## src/rtl/branch_pkg.sv

```systemverilog
// Shared constants for the branch resolve unit: branch funct3 codes,
// 2-bit predictor counter encodings and a funct3 legality helper.
package branch_pkg;

    localparam logic [2:0] F3_BEQ  = 3'b000;
    localparam logic [2:0] F3_BNE  = 3'b001;
    localparam logic [2:0] F3_BLT  = 3'b100;
    localparam logic [2:0] F3_BGE  = 3'b101;
    localparam logic [2:0] F3_BLTU = 3'b110;
    localparam logic [2:0] F3_BGEU = 3'b111;

    localparam logic [1:0] CNT_SNT   = 2'b00;
    localparam logic [1:0] CNT_WNT   = 2'b01;
    localparam logic [1:0] CNT_WT    = 2'b10;
    localparam logic [1:0] CNT_ST    = 2'b11;
    localparam logic [1:0] CNT_RESET = CNT_WNT;

    // 010 and 011 are the only undefined branch encodings.
    function automatic logic f3_is_legal(input logic [2:0] f3);
        return !(f3[2:1] == 2'b01);
    endfunction

endpackage

```

## src/rtl/sat_counter2.sv

```systemverilog
// One 2-bit saturating predictor counter. When en is high it moves one
// step toward strong-taken (inc=1) or strong-not-taken (inc=0) and holds
// at either end. Resets asynchronously to weak-not-taken.
module sat_counter2
    import branch_pkg::*;
(
    input  logic       clk,
    input  logic       rst_n,
    input  logic       en,
    input  logic       inc,
    output logic [1:0] cnt
);

    logic [1:0] cnt_q;
    logic [1:0] cnt_d;

    // Next count: step in the requested direction unless already saturated.
    always_comb begin
        cnt_d = cnt_q;
        if (en) begin
            if (inc) begin
                if (cnt_q != CNT_ST) cnt_d = cnt_q + 2'd1;
            end else begin
                if (cnt_q != CNT_SNT) cnt_d = cnt_q - 2'd1;
            end
        end
    end

    // Counter register.
    always_ff @(posedge clk or negedge rst_n) begin
        if (!rst_n) cnt_q <= CNT_RESET;
        else        cnt_q <= cnt_d;
    end

    assign cnt = cnt_q;

endmodule

```

## src/rtl/branch_resolve_unit.sv

```systemverilog
// EX-stage branch resolution plus an untagged BHT of 2-bit counters read
// combinationally by IF. Resolution (ex_taken, mispredict, BrUn) is purely
// combinational; the BHT and optional stats update on the rising edge when
// a live, unstalled conditional branch is in EX.
// Optional build macro: BRANCH_STATS_EN adds saturating stat_branches and
// stat_mispredicts counters and their output ports.
module branch_resolve_unit
    import branch_pkg::*;
#(
    parameter int BHT_ENTRIES = 16   // power of two, at least 2
) (
    input  logic        clk,
    input  logic        rst_n,
    input  logic [31:0] if_pc,
    output logic        if_pred_taken,
    input  logic        ex_valid,
    input  logic        ex_stall,
    input  logic        ex_is_branch,
    input  logic [2:0]  ex_funct3,
    input  logic [31:0] ex_pc,
    input  logic        ex_pred_taken,
    input  logic        BrEq,
    input  logic        BrLT,
    output logic        BrUn,
    output logic        ex_taken,
    output logic        mispredict
`ifdef BRANCH_STATS_EN
    ,
    output logic [31:0] stat_branches,
    output logic [31:0] stat_mispredicts
`endif
);

    localparam int IDX_W = $clog2(BHT_ENTRIES);

    logic [IDX_W-1:0]                if_idx;
    logic [IDX_W-1:0]                ex_idx;
    logic [BHT_ENTRIES-1:0][1:0]     bht;
    logic                            ex_branch;
    logic                            ex_resolve;
    logic                            ex_legal;
    logic                            bht_update;

    assign if_idx = if_pc[IDX_W+1:2];
    assign ex_idx = ex_pc[IDX_W+1:2];

    // Only the index bits of the PCs and the prediction bit of each counter
    // feed logic; fold the rest here so they are visibly accounted for.
    logic unused_bits;
    assign unused_bits = ^{if_pc[31:IDX_W+2], if_pc[1:0],
                           ex_pc[31:IDX_W+2], ex_pc[1:0], bht};

    // Comparator signedness follows funct3[1] regardless of valid.
    assign BrUn = ex_funct3[1];

    assign ex_branch  = ex_valid & ex_is_branch;
    assign ex_resolve = ex_branch & ~ex_stall;
    assign ex_legal   = f3_is_legal(ex_funct3);
    assign bht_update = ex_resolve & ex_legal;

    // Branch outcome decode; illegal encodings resolve not-taken.
    always_comb begin
        ex_taken = 1'b0;
        if (ex_branch) begin
            case (ex_funct3)
                F3_BEQ:           ex_taken = BrEq;
                F3_BNE:           ex_taken = ~BrEq;
                F3_BLT, F3_BLTU:  ex_taken = BrLT;
                F3_BGE, F3_BGEU:  ex_taken = ~BrLT;
                default:          ex_taken = 1'b0;
            endcase
        end
    end

    // A stalled branch never flushes; it resolves when the stall drops.
    always_comb begin
        mispredict = ex_resolve & (ex_taken != ex_pred_taken);
    end

    // BHT: one saturating counter per index; only the EX-addressed entry
    // steps. IF reads the registered value, so a same-edge update is not
    // visible until the following cycle.
    for (genvar gi = 0; gi < BHT_ENTRIES; gi++) begin : g_bht
        sat_counter2 u_cnt (
            .clk   (clk),
            .rst_n (rst_n),
            .en    (bht_update && (ex_idx == IDX_W'(gi))),
            .inc   (ex_taken),
            .cnt   (bht[gi])
        );
    end

    assign if_pred_taken = bht[if_idx][1];

`ifdef BRANCH_STATS_EN
    logic [31:0] stat_branches_q;
    logic [31:0] stat_branches_d;
    logic [31:0] stat_mispredicts_q;
    logic [31:0] stat_mispredicts_d;

    // Saturating event counts, qualified on the same edge as the BHT.
    always_comb begin
        stat_branches_d    = stat_branches_q;
        stat_mispredicts_d = stat_mispredicts_q;
        if (bht_update && (stat_branches_q != 32'hFFFF_FFFF))
            stat_branches_d = stat_branches_q + 32'd1;
        if (mispredict && (stat_mispredicts_q != 32'hFFFF_FFFF))
            stat_mispredicts_d = stat_mispredicts_q + 32'd1;
    end

    // Stats registers.
    always_ff @(posedge clk or negedge rst_n) begin
        if (!rst_n) begin
            stat_branches_q    <= 32'd0;
            stat_mispredicts_q <= 32'd0;
        end else begin
            stat_branches_q    <= stat_branches_d;
            stat_mispredicts_q <= stat_mispredicts_d;
        end
    end

    assign stat_branches    = stat_branches_q;
    assign stat_mispredicts = stat_mispredicts_q;
`endif

endmodule
```

## config.mk

```make
export PLATFORM = asap7
export DESIGN_NAME = branch_resolve_unit
export DESIGN_NICKNAME = d
export VERILOG_FILES = /design/src/rtl/branch_pkg.sv /design/src/rtl/sat_counter2.sv /design/src/rtl/branch_resolve_unit.sv
export SDC_FILE = /design/constraint.sdc
export NUM_CORES = 1
export LEC_CHECK = 0
export ABC_AREA = 1
export BUFFER_PORTS_ARGS = -buffer_cell BUFx4_ASAP7_75t_R
export CAP_MARGIN = 20
export CORE_ASPECT_RATIO = 1.2
export CORE_MARGIN = 1
export CORE_UTILIZATION = 49
export CORNER = TC
export DETAILED_ROUTE_END_ITERATION = 8
export PLACE_DENSITY = 0.78
export SYNTH_ARGS = -nofsm -noshare
export SYNTH_HDL_FRONTEND = slang
export SYNTH_SLANG_ARGS = --single-unit
```

## constraint.sdc

```tcl
# times in ps, capacitances in fF
create_clock -name clk -period 180 [get_ports clk]
set_input_delay 9 -clock clk [delete_from_list [all_inputs] [get_ports clk]]
set_output_delay 9 -clock clk [all_outputs]
set_load 10 [all_outputs]
```

== After elaboration in Yosys (flattened, before gate mapping) ==
Cells that the tools add are included.

* Word-level logic and storage cells: 231
* Input port bits: 75
* Output and inout port bits: 4
* Memories kept: 0
* Bits in latches: 0
* Register bits: 32
* Memory bits (writable): 0
* Bits in read-only memories: 0

* Order comparisons: 1
* Multiply operators: 0
* Bitwise gates (word level): 7
* Add/sub/neg operators: 32
* Mux-type cells: 52
* Div/mod/pow operators: 0
* Reduce and logical (&&, ||, !) cells: 69
* Eq/ne operators: 54
* Shifts and indexed selects: 0

{| class="wikitable"
|+ Operators by type and width
! cell !! number
|-
| 2-bit two-way mux || 49
|-
| 2-bit nonzero test || 32
|-
| 3-bit AND reduction || 16
|-
| 2-bit by 1-bit adder with 2-bit output, second input constant || 16
|-
| 4-bit == test, second input constant || 8
|-
| 2-bit by 1-bit != test with 1-bit output, second input constant || 16
|-
| 2-bit != test, second input constant || 16
|-
| 2-bit by 1-bit subtractor with 2-bit output, second input constant || 16
|-
| 4-bit by 3-bit == test with 1-bit output, second input constant || 4
|-
| 1-bit logical AND || 16
|-
| 3-bit == test, second input constant || 4
|-
| 2-bit binary-select mux with 4-bit select || 1
|-
| 4-bit by 2-bit == test with 1-bit output, second input constant || 2
|-
| 4-bit by 5-bit < comparator with 1-bit output, second input constant || 1
|-
| 1-bit AND || 4
|-
| 4-bit by 1-bit == test with 1-bit output, second input constant || 1
|-
| 4-bit logical NOT || 1
|-
| 1-bit one-hot mux with 4 select lines || 1
|-
| 2-bit OR reduction || 2
|-
| 3-bit by 1-bit == test with 1-bit output, second input constant || 1
|-
| 3-bit logical NOT || 1
|-
| 1-bit NOT || 3
|-
| 2-bit by 1-bit == test with 1-bit output, second input constant || 1
|-
| 1-bit logical NOT || 1
|-
| other kinds (2) || 2
|}

== Logic depth before layout (Yosys ltp) ==
Gate-level depths: netlist of the first run.

* Depth after elaboration: 6
* Gate-level depth with buffers: 8
* Depth with buffers taken out: 7

== Cells and area by module ==
From an unflattened synthesis of the first run, not the netlist that was laid out.

* Cells, all modules: 345
* Area total of the unflattened synthesis: 42.253 µm²

{| class="wikitable"
|+ By module, submodules not included
! module !! instances !! seq. area each (µm²) !! area each (µm²) !! cells an instance
|-
| sat_counter2 || 16 || 0.758 || 2.100 || 16
|-
| branch_resolve_unit || 1 || 0.000 || 8.661 || 89
|}

== Worst setup path before layout of the first run ==
OpenSTA, ideal clock, no wires.

* Path kind: flip-flop to output port
* Start: register g_bht[13].u_cnt.cnt_q[1]
* End: output port if_pred_taken
* Path buffers: 0
* Cell stages (with the launch flop): 6
* Data arrival time: 199.7 ps
* Data required time: 171.0 ps
* Path slack: -28.7 ps
* Cell sequence: DFFASRHQNx1 AND2x2 OAI21x1 OA21x2 OAI21x1 NAND2x1

* Longest elaborated chain between the ends: 2

{| class="wikitable"
|+ Ends and longest elaborated chain
! what !! line !! source
|-
| from (decl) || sat_counter2.sv:14 || <nowiki>logic [1:0] cnt_q;</nowiki>
|-
| from (signal assigned) || sat_counter2.sv:32 || <nowiki>else cnt_q <= cnt_d;</nowiki>
|-
| 2-bit binary-select mux with 4-bit select || branch_resolve_unit.sv:93 || <nowiki>assign if_pred_taken = bht[if_idx][1];</nowiki>
|-
| 2-bit two-way mux (implied by the code) || branch_resolve_unit.sv:93 ||
|-
| to (decl) || branch_resolve_unit.sv:15 || <nowiki>output logic if_pred_taken,</nowiki>
|}

Every way passes these cells. The select of a mux whose other input is x is not followed.

== Worst setup path after layout of the first run ==
* Start: register g_bht[11].u_cnt.cnt_q[1]
* End: output port if_pred_taken

* Longest elaborated chain between the ends: 2

{| class="wikitable"
|+ Ends and longest elaborated chain
! what !! line
|-
| from (decl) || sat_counter2.sv:14
|-
| from (signal assigned) || sat_counter2.sv:32
|-
| 2-bit binary-select mux with 4-bit select || branch_resolve_unit.sv:93
|-
| 2-bit two-way mux (implied by the code) || branch_resolve_unit.sv:93
|}

Every way passes these cells. The select of a mux whose other input is x is not followed.

==> reports/results.env, run 1 <==
CRITICAL_PATH.ENDPOINT_TYPE='output port'
MAX_CLOCK_FREQ_MHz=3969
SYNTH.LIB_CELLS_USED.DISTINCT=25
FINALHOLDWORSTSLACK_PS=7.978
TIMING.HOLD.WORST.CLASS='primary input to flop'
DP_HPWL_UM=539.8
CELLINTERNALPOWER_mW=0.3114
FIRSTDRTPASSITERS=2
DETAILEDPLACE.WORSTSLACK_PS=-35.70
DIE_Y_UM=11.71
WORST_SLEW_MARGIN_REL_PCT=49.23
SW_FRAC_OF_TOTAL_PCT=39.88
IO_PINS=79
NETLIST_AREA_UM2=38.49
FINAL.FILL_COUNT=427
DRT-INITIAL-DRC-COUNT=57
SYNTH_COMMONEST_CELLS='56 x NOR2x1, 45 x INVx1, 38 x AOI21x1'
YS_ASYNC_SR_FRACTION_PCT=100.0
SYNTH.MOST_COMMON_CELL='NOR2x1'
AREA_GROWTH_SYN_TO_LAYOUT_PCT=27.96
SETUP.WORST_PATH.START_CLASS='flop'
SYNTHESIS.AREA_PER_INSTANCE_UM2=0.1287
FINAL_SETUP_VIOLATION_COUNT=1
FAILED_CHECKS='setup timing'
DIE_WIDTH_UM=10.09
WORSTPATHMAXFANOUT=2
YOSYSTOPAREACELLSHARE_PCT=31.52
POSTLAYOUTSETUPSLACKWORST_PS=-71.94
TOTAL_VIA_COUNT_AFTER_DETAILED_ROUTING=2738
CTS.PATH.MAX_BUFFERS=2
CLOCK_LATENCY_PS=51
INITIAL_UTILIZATION_PCT=50.62
ANT_NETS=0
CORE_REGION_AREA_UM2=76.03
TIMING.SETUP.TNS_PS=-71.94
GLOBALPLACE.CONGESTION=0.5395
WL_PER_CELL_UM=1.397
WORST_CLOCK_SKEW_PS=4.914
WIRELENGTH_UM=662
FIN_CELLS=474
NET-SWITCHING-POWER_mW=0.2066
HTREEDEPTH=2
OUTCOME='finished with violations'
YS_SEQ_AREA_SHARE_PCT=31.52
TIMING.CRITICAL_PATH.ARRIVAL_PS=243
PERIOD_MINUS_SLACK_PS=251.9
P_LEAK_nW=38.65
PWR-SHARE-SEQ_PCT=37.7
FINAL_MIN_PERIOD_OVER_CLOCK_PERIOD_PCT=140.0
POWER.CLOCK.FRACTION_PCT=24.2
CP.REQUIRED_PS=171
MAX-VDD-IR-DROP_V=0.002877
GLOBALROUTE.TOTALOVERFLOW=0
SYN-INSTANCE-COUNT=299
PROPORTION_OF_LAYOUT_CELLS_WITH_A_DRIVE_SUFFIX_ABOVE_1_PCT=31.68
TRITONCTS_CLOCK_TREE='done'
UNREPAIRED_SETUP_ENDPOINTS_AFTER_GLOBAL_ROUTING='yes'
DPL.CELL_COUNT=459
SYNTHFLOPTYPE='DFFASRHQNx1'
GLOBAL_ROUTE_WIRE_LENGTH_BEFORE_REPAIR_MM=1.163
PATH_CLASS='flop to output port'
CTS-ROOT-BUF='BUFx2'
CLOCK_SINKS=32
CTS-BUFFERS-INSERTED=5
ANTENNA_CELLS_INSERTED=0
BUFFER_PORTS.INSERTED=22
YOSYSTOPAREACELL='DFFASRHQNx1'
FINALHOLDVIOLCOUNT=0
POWER.COMBINATIONAL.FRACTION_PCT=38.1
AVGVIACOUNTPERCELL=5.776
GROUTE.USAGE.OVERALL_PCT=7.585
CLKSLEWWORSTSETUPHOLDPATHS_PS=31
GRT_PASS1_VIAS=2722
SYNTHESIS.YOSYS.WARNINGS=1
TIMING.MAX_CAP.VIOLATIONS=0
ROUTE.DETAILED.DRC=0
SYNTH.AREA.TOP_CELLS='DFFASRHQNx1 32%, NOR2x1 13%, AOI21x1 12%'
POWER_PER_CELL_AREA_nW_PER_UM2=10520
GRT_MAX_DEGREE=31
TIGHTESTPINTRANSITION_PS=162.5
LARGEST_REGISTER_FFS=32
FINISH.NET_COUNT=479
DIEAREA_UM2=118.1
FP-ROW-COUNT=35
DRV_SLEW=0
YS_SEQ_ELEMENTS=32
TOTAL_POWER_mW=0.5180
[kinds of logic (layout without fill, tap and decap cells)]
logic type	after synthesis	count (layout)	share of synthesized area [%]
AO/OA/AOI/OAI	92	92	26.40
AND/OR/NAND/NOR	117	117	33.75
other	1	32	0.1136
flip-flops	32	32	31.52
buffers and inverters	57	131	8.220
[routing by layer]
layer / track usage (%) / routed length (um)
M2: 16.26 / 245
M3: 16.74 / 361
M4: 1.716 / 45
M5: 1.921 / 10
M6: 0 / 0
M7: 0 / 0
[critical path: stages, from the launching register on]
cell and delay, ps:
DFFASRHQNx1 73, AO21x1 28, AO21x1 24, NAND2x1 14
OAI21x1 14, NAND2x2 14, BUFx6f 23
[power groups by stage]
stage,registers (mW),clock network (mW),logic (mW)
detailed placement,0.200,0,0.194
CTS,0.195,0.127,0.197
global placement,0.200,0,0.190
global route,0.197,0.134,0.208
finish,0.195,0.125,0.197
floorplan,0.200,0,0.138
[cell type report]
class | count | area [um^2] | share of cell area, %
multi-input cells | 209 | 23.39 | 47.48
tie cells | 32 | 1.400 | 2.842
clock buffers | 7 | 0.6415 | 1.303
inverters | 48 | 2.202 | 4.470
well taps | 70 | 2.041 | 4.144
repair buffers | 76 | 7.450 | 15.13
flip-flops and latches | 32 | 12.13 | 24.63
[timing repair]
item | in CTS | in global routing
resized for setup | 3 | 1
pin swaps | 1 | 1
endpoints found under the setup margin | 3 | 2
setup buffers | 1 | 2
hold endpoints to repair | 32 | 0
hold buffers | 5 | 0
[stage by stage]
stage	utilization (%)	cell area (um^2)
after floorplan	-	40.24
after detailed placement	62.99	47.90
after global routing	64.77	49.25
after global placement	62.99	47.90
final	64.77	49.25
after CTS	64.51	49.05
[placed cells by master (no fill, tap or decap), drive strengths merged]
master      n
AND3        8
NOR2       66
NOR3        9
INV        48
NAND3      11
AND2        5
TIEHI      32
AOI21      38
OAI21       8
AOI211      7
AO21       28
OA21       11
DFFASRHQN  32
BUF        83
NAND2      18
[final timing paths]
check / slack [ps] / start / endpoint / depth (start not counted)
worst max-delay path: -72 / g_bht[11].u_cnt.cnt[1]$_DFFE_PN0P_ / if_pred_taken / 6
max in group asynchronous: 48 / rst_n / g_bht[1].u_cnt.cnt[0]$_DFFE_PN1P_ / 5
worst min-delay path: 8 / ex_pc[3] / g_bht[7].u_cnt.cnt[0]$_DFFE_PN1P_ / 4
min in group asynchronous: 17 / rst_n / g_bht[6].u_cnt.cnt[0]$_DFFE_PN1P_ / 5
worst max register to register: 8 / g_bht[3].u_cnt.cnt[1]$_DFFE_PN0P_ / g_bht[3].u_cnt.cnt[1]$_DFFE_PN0P_ / 5
worst min register to register: 71 / g_bht[6].u_cnt.cnt[1]$_DFFE_PN0P_ / g_bht[6].u_cnt.cnt[0]$_DFFE_PN1P_ / 2
(Power assumes the default switching activity.)
==> inputs of run 2 (changes only) <==
==> constraint.sdc (replaced) <==
# times in ps, capacitances in fF
create_clock -name clk -period 180 [get_ports clk]
set_input_delay 9 -clock clk [delete_from_list [all_inputs] [get_ports clk]]
set_output_delay 9 -clock clk [all_outputs]
set_load 5 [all_outputs]
==> run 2 against run 1 <==
The run still ends with setup timing unresolved. Clock-buffer cell count stayed put. Worst hold slack better by 1.0 ps. Flip-flop and latch count stayed put. Power rose by 0.40%. Clock power rose by 6%. Combinational power is 3% lower. Die area is the same. Fmax is 1.6% higher. Via count decreased by 1.1%. Largest power group is now sequential cells.
==> reports/results.env, run 2 (same netlist as run 1, synthesis figures left out) <==
GLOBALPLACE.CONGESTION=0.5346
FINISH.NET_COUNT=470
RR_ENDPOINT='g_bht[10].u_cnt.cnt[1]$_DFFE_PN0P_'
HTREEDEPTH=2
HOLD_PATH.STARTPOINT='ex_pc[2]'
CORE_REGION_AREA_UM2=76.03
CP_CELL_SEQUENCE='INVx1 -> NOR2x1 -> OA21x2 -> AOI21x1 -> OAI21x1 -> NAND2x2 -> BUFx6f'
SETUP.REG_TO_REG.WORST_SLACK_PS=15
WORSTPATHBUFFERINVERTERCOUNT=2
CLOCK_SINKS=32
POSTLAYOUTSETUPSLACKWORST_PS=-67.93
FIN_CELLS=466
PATH_CLASS='flop to output port'
DETAILEDPLACE.WORSTSLACK_PS=-39.40
DIEAREA_UM2=118.1
TIMING.CRITICAL_PATH.ARRIVAL_PS=239
TIGHTESTPINTRANSITION_PS=156.8
DIE_WIDTH_UM=10.09
GRT_MAX_DEGREE=31
M3WIRELENGTH_UM=367
LARGEST_REGISTER_FFS=32
WORST_CLOCK_SKEW_PS=3.772
IO_PINS=79
FINAL_SETUP_VIOLATION_COUNT=1
POWER_PER_CELL_AREA_nW_PER_UM2=10680
HOLDPATHEND='g_bht[9].u_cnt.cnt[0]$_DFFE_PN1P_'
ROUTE.LAYER.M2.WL_UM=241
CP.REQUIRED_PS=171
GLOBAL_ROUTE.USAGE.M3_PCT=16.90
R2R_CELLS=5
CRIT_FAMILY='flip-flops'
CRITICAL_PATH.SLOWEST_CELL='DFFASRHQNx1'
BUFFER_PORTS.INSERTED=22
WORSTPATHMAXFANOUT=2
PROPORTION_OF_LAYOUT_CELLS_WITH_A_DRIVE_SUFFIX_ABOVE_1_PCT=30.30
WIRELENGTH_UM=669
POST-ROUTE-UTIL_PCT=64.07
CLKSLEWWORSTSETUPHOLDPATHS_PS=32
DRT-INITIAL-DRC-COUNT=38
DIE_Y_UM=11.71
FP-ROW-COUNT=35
FAILED_CHECKS='setup timing'
DPL.CELL_COUNT=452
GR-USAGE-M4_PCT=1.891
GLOBALROUTE.TOTALOVERFLOW=0
CRITICAL_PATH.ENDPOINT_TYPE='output port'
SETUP.WORST_PATH.START_CLASS='flop'
MOST-COMMON-LAYOUT-CELLS='55 x NOR2x1, 44 x INVx1, 38 x AOI21x1'
PERIOD_MINUS_SLACK_PS=247.9
FINAL_MIN_PERIOD_OVER_CLOCK_PERIOD_PCT=137.7
AVGVIACOUNTPERCELL=5.813
WL_PER_CELL_UM=1.436
OUTCOME='finished with violations'
GRT-BUSIEST-LAYER='M3'
FINALHOLDVIOLCOUNT=0
CTS-BUFFERS-INSERTED=5
TIMING.MAX_CAP.VIOLATIONS=0
CTS.PATH.MAX_BUFFERS=2
TRITONCTS_CLOCK_TREE='done'
CRIT-REG2REG-LAUNCH='g_bht[10].u_cnt.cnt[1]$_DFFE_PN0P_'
DRV_SLEW=0
WORST_HOLD_PATH.NUM_CELLS=4
FIRSTDRTPASSITERS=3
WL_M4_UM=50
P_LEAK_nW=37.10
WORST_SLEW_MARGIN_REL_PCT=51.00
GROUTE.USAGE.OVERALL_PCT=7.701
FINAL_COMMON_CELL='NOR2x1'
MAX_CLOCK_FREQ_MHz=4033
GLOBAL_ROUTE_WIRE_LENGTH_BEFORE_REPAIR_MM=1.187
ANTENNA_CELLS_INSERTED=0
TIMING.HOLD.WORST.CLASS='primary input to flop'
MAX-VDD-IR-DROP_V=0.003248
TOTAL_VIA_COUNT_AFTER_DETAILED_ROUTING=2709
CRIT_START='g_bht[6].u_cnt.cnt[1]$_DFFE_PN0P_'
UNREPAIRED_SETUP_ENDPOINTS_AFTER_GLOBAL_ROUTING='yes'
INITIAL_UTILIZATION_PCT=50.62
ANT_NETS=0
CLOCK_LATENCY_PS=51
DP_HPWL_UM=537.5
ROUTE.DETAILED.DRC=0
GRT.M2_USAGE_PCT=16.51
GRT_PASS1_VIAS=2767
CRITPATHMAXSTAGEDELAY_PS=67
TOTAL_POWER_mW=0.5201
AREA_GROWTH_SYN_TO_LAYOUT_PCT=26.55
CTS-ROOT-BUF='BUFx2'
-- run 2: cell types whose count changed in the layout (fill, tap and decap cells not counted), sizes merged --
cell	before	now
BUF	83	74
INV	48	49
-- run 2: final cells by class --
type | instances | area (um^2)
tie cells | 32 | 1.400
multi-input cells | 209 | 23.59
fillers | 428 | 27.32
clock inverters | 1 | 0.07290
repair buffers | 67 | 6.648
inverters | 48 | 2.187
flip-flops and latches | 32 | 12.13
well taps | 70 | 2.041
clock buffers | 7 | 0.6415
-- run 2: metrics by stage --
step | setup TNS [ps] | cell area, um^2 | hold slack, ps
after floorplan | -48.62 | 40.43 | -17.67
after global placement | -941.6 | 47.41 | 29.89
after detailed placement | -1025 | 47.41 | 30.07
after CTS | -69.39 | 48.80 | 6.726
after global routing | -78.77 | 48.71 | 6.230
final | -67.93 | 48.71 | 8.990
-- run 2: worst max path at each step --
stage	end	slack, ps	cells past startpoint
after CTS	if_pred_taken	-69	7
final	if_pred_taken	-68	7
after detailed placement	g_bht[8].u_cnt.cnt[0]$_DFFE_PN1P_	-39	8
after global routing	if_pred_taken	-79	7
after global placement	g_bht[8].u_cnt.cnt[0]$_DFFE_PN1P_	-36	8
after floorplan	g_bht[4].u_cnt.cnt[0]$_DFFE_PN1P_	-5	7
-- run 2: repair_timing --
item                                   CTS  global route
setup endpoints to repair                2             2
gates resized for setup                  6             0
hold buffers                             5             0
endpoints found under the hold margin   32             0
setup buffers                            3             0
pin swaps                                2             0
-- run 2: worst reg2reg max path: stages, from the launching register on --
cell and delay [ps]:
DFFASRHQNx1 69, BUFx3 25, INVx1 15, NAND2x1 12, AND3x2 23, NOR2x2 9
-- run 2: routing by layer --
metal | share of wire, % | vias up
M1 | - | 1120
M2 | 36 | 1481
M3 | 55 | 102
M4 | 7.5 | 6
M5 | 1.3 | 0
M6 | 0 | 0
M7 | 0 | -
-- run 2: report_power, final --
group / switching [mW] / internal [mW] / total [mW] / leakage [nW]
clock: 0.0740 / 0.0591 / 0.133 / 0.793
sequential: 0.0187 / 0.176 / 0.195 / 4.89
combinational: 0.117 / 0.0753 / 0.192 / 31.4
==> inputs of run 3 (changes only) <==
--- a/config.mk
+++ b/config.mk
@@ -14,6 +14,7 @@
 export CORNER = TC
 export DETAILED_ROUTE_END_ITERATION = 8
 export PLACE_DENSITY = 0.78
+export SETUP_SLACK_MARGIN = 30.0
 export SYNTH_ARGS = -nofsm -noshare
 export SYNTH_HDL_FRONTEND = slang
 export SYNTH_SLANG_ARGS = --single-unit
==> run 3 against run 2 <==
The run still ends with setup timing unresolved. Sequential power about the same. Wire length grew 11%. Fmax grew 1.2%. Critical path depth fell by 1. Utilization up 6.3 points. Clock skew grew 0.067 ps. First-iteration DRC count is 42% lower. Worst hold slack better by 7.7 ps. Critical path type unchanged.
==> reports/results.env, run 3 (same netlist as run 1, synthesis figures left out) <==
OUTCOME='finished with violations'
FAILED_CHECKS='setup timing'
DIEAREA_UM2=118.1
WL_PER_CELL_UM=1.501
CELLINTERNALPOWER_mW=0.3442
NET-SWITCHING-POWER_mW=0.2212
PWR-SHARE-SEQ_PCT=34.6
ANTENNA_CELLS_INSERTED=0
CTS-ROOT-BUF='BUFx2'
GLOBALROUTE.TOTALOVERFLOW=0
CRIT_FAMILY='compound AO/OA/AOI/OAI gates'
DRV_SLEW=0
ROUTE.DETAILED.DRC=0
GLOBALPLACE.CONGESTION=0.5236
FINALHOLDVIOLCOUNT=0
P_LEAK_nW=46.21
WL_M4_UM=60
FINAL_COMMON_CELL='BUFx3'
POWER.CLOCK.FRACTION_PCT=24.1
CRITICAL_PATH.SLOWEST_CELL='DFFASRHQNx1'
IO_PINS=79
FINISH.NET_COUNT=500
FINAL.FILL_COUNT=374
INITIAL_UTILIZATION_PCT=50.62
AVGVIACOUNTPERCELL=5.883
PATH_CLASS='flop to output port'
TOTAL_VIA_COUNT_AFTER_DETAILED_ROUTING=2912
MAX-VDD-IR-DROP_V=0.003042
SETUP.WORST_PATH.START_CLASS='flop'
CTS.PATH.MAX_BUFFERS=2
POWER_PER_CELL_AREA_nW_PER_UM2=10560
POST-ROUTE-UTIL_PCT=70.41
CRITPATHMAXSTAGEDELAY_PS=70
WORSTPATHBUFFERINVERTERCOUNT=1
GRT_MAX_DEGREE=30
WIRELENGTH_UM=743
DETAILEDPLACE.WORSTSLACK_PS=-34.15
POWER.COMBINATIONAL.FRACTION_PCT=41.3
WORSTPATHMAXFANOUT=2
PERIOD_MINUS_SLACK_PS=244.9
TOTAL_POWER_mW=0.5654
CP_CELL_SEQUENCE='AO21x1 -> AOI21x1 -> OA21x2 -> OAI21x1 -> NAND2x2 -> BUFx6f'
TIGHTESTPINTRANSITION_PS=158.6
WORST_CLOCK_SKEW_PS=3.838
WORST_SLEW_MARGIN_REL_PCT=50.43
DPL.CELL_COUNT=461
SW_FRAC_OF_TOTAL_PCT=39.12
FINAL_SETUP_VIOLATION_COUNT=2
ANT_NETS=0
DP_HPWL_UM=538.2
GROUTE.USAGE.OVERALL_PCT=8.181
AREA_GROWTH_SYN_TO_LAYOUT_PCT=39.09
MAXUSEDROUTINGLAYER='M5'
CLOCK_LATENCY_PS=51
PROPORTION_OF_LAYOUT_CELLS_WITH_A_DRIVE_SUFFIX_ABOVE_1_PCT=41.88
FINAL_MIN_PERIOD_OVER_CLOCK_PERIOD_PCT=136.1
TIMING.HOLD.WORST.CLASS='primary input to flop'
FP-ROW-COUNT=35
DIE_Y_UM=11.71
CLOCK_SINKS=32
MOST-COMMON-LAYOUT-CELLS='53 x BUFx3, 43 x NOR2x1, 38 x AOI21x1, 32 x DFFASRHQNx1, 32 x TIEHIx1'
CRITICAL_PATH.ENDPOINT_TYPE='output port'
UNREPAIRED_SETUP_ENDPOINTS_AFTER_GLOBAL_ROUTING='yes'
FIN_CELLS=495
GLOBAL_ROUTE_WIRE_LENGTH_BEFORE_REPAIR_MM=1.255
TRITONCTS_CLOCK_TREE='done'
HTREEDEPTH=2
MAX_CLOCK_FREQ_MHz=4082
LARGEST_REGISTER_FFS=32
TIMING.MAX_CAP.VIOLATIONS=0
GRT_PASS1_VIAS=2845
CLKSLEWWORSTSETUPHOLDPATHS_PS=30
M3WIRELENGTH_UM=411
POSTLAYOUTSETUPSLACKWORST_PS=-64.95
CORE_REGION_AREA_UM2=76.03
DIE_WIDTH_UM=10.09
CTS-BUFFERS-INSERTED=5
TIMING.CRITICAL_PATH.ARRIVAL_PS=236
DRT-INITIAL-DRC-COUNT=22
CP.REQUIRED_PS=171
BUFFER_PORTS.INSERTED=22
FIRSTDRTPASSITERS=4
ROUTE.LAYER.M2.WL_UM=263
==> run 3: cell count changes in the layout (fill, tap and decap cells not counted), moves of 3 or more <==
cell,change
INVx4,+3
BUFx3,+21
BUFx6f,+15
NOR2x1,-12
INVx3,+6
INVx1,-17
INVx2,+6
BUFx4,-8
NOR2x2,+12
==> run 3: worst register-to-register path: cells and delay by family (launching register included) <==
kind	cells	stage delay [ps]
and+or+nand+nor	3	39
buffers and inverters	4	64
DFF	1	65
==> run 3: path summary, 6_finish.rpt <==
kind,slack (ps),to,cells past startpoint,startpoint
setup / recovery,-65,if_pred_taken,6,g_bht[15].u_cnt.cnt[1]$_DFFE_PN0P_
hold reg to reg,66,g_bht[6].u_cnt.cnt[0]$_DFFE_PN1P_,2,g_bht[6].u_cnt.cnt[1]$_DFFE_PN0P_
max in group asynchronous,53,g_bht[3].u_cnt.cnt[0]$_DFFE_PN1P_,5,rst_n
setup reg to reg,-0.4,g_bht[10].u_cnt.cnt[1]$_DFFE_PN0P_,7,g_bht[10].u_cnt.cnt[1]$_DFFE_PN0P_
min in group asynchronous,17,g_bht[15].u_cnt.cnt[0]$_DFFE_PN1P_,5,rst_n
hold / removal,17,g_bht[3].u_cnt.cnt[1]$_DFFE_PN0P_,5,ex_pc[3]
==> run 3: metrics by stage <==
| step | cell area [um^2] | TNS [ps] | hold slack, ps |
|---|---|---|---|
| after detailed placement | 48.52 | -900.5 | 29.59 |
| after floorplan | 40.56 | -51.68 | -17.67 |
| final | 53.54 | -65.30 | 16.70 |
| after global routing | 53.54 | -78.48 | 16.25 |
| after CTS | 52.69 | -65.75 | 16.86 |
| after global placement | 48.52 | -815.5 | 29.15 |
==> run 3: cell type report <==
| class | count | area (um^2) | share of cell area (%) |
|---|---|---|---|
| Clock buffer | 7 | 0.7144 | 1.334 |
| Inverter | 48 | 2.668 | 4.984 |
| Multi-Input combinational cell | 209 | 24.35 | 45.48 |
| Sequential cell | 32 | 12.13 | 22.66 |
| Tap cell | 70 | 2.041 | 3.813 |
| Tie cell | 32 | 1.400 | 2.614 |
| Timing Repair Buffer | 97 | 10.24 | 19.12 |
==> run 3: power groups by stage <==
stage                     Combinational, mW  Sequential, mW  Clock [mW]
after CTS                             0.225           0.195       0.136
after detailed placement              0.193           0.200           0
final                                 0.234           0.195       0.136
after global routing                  0.244           0.197       0.141
after floorplan                       0.136           0.200           0
after global placement                0.190           0.199           0
==> run 3: routing by layer <==
metal / vias to the layer above / track usage, %
M2: 1612 / 17.05
M3: 115 / 18.69
M1: 1180 / -
M6: 0 / 0
M7: - / 0
M4: 5 / 1.996
M5: 0 / 1.601
==> run 3: repair_timing <==
action,in CTS,in global routing
hold endpoints to repair,32,0
hold buffers,5,0
pin swaps,23,27
gates cloned,0,2
gates resized for setup,62,13
setup buffers,17,3
setup endpoints to repair,33,35
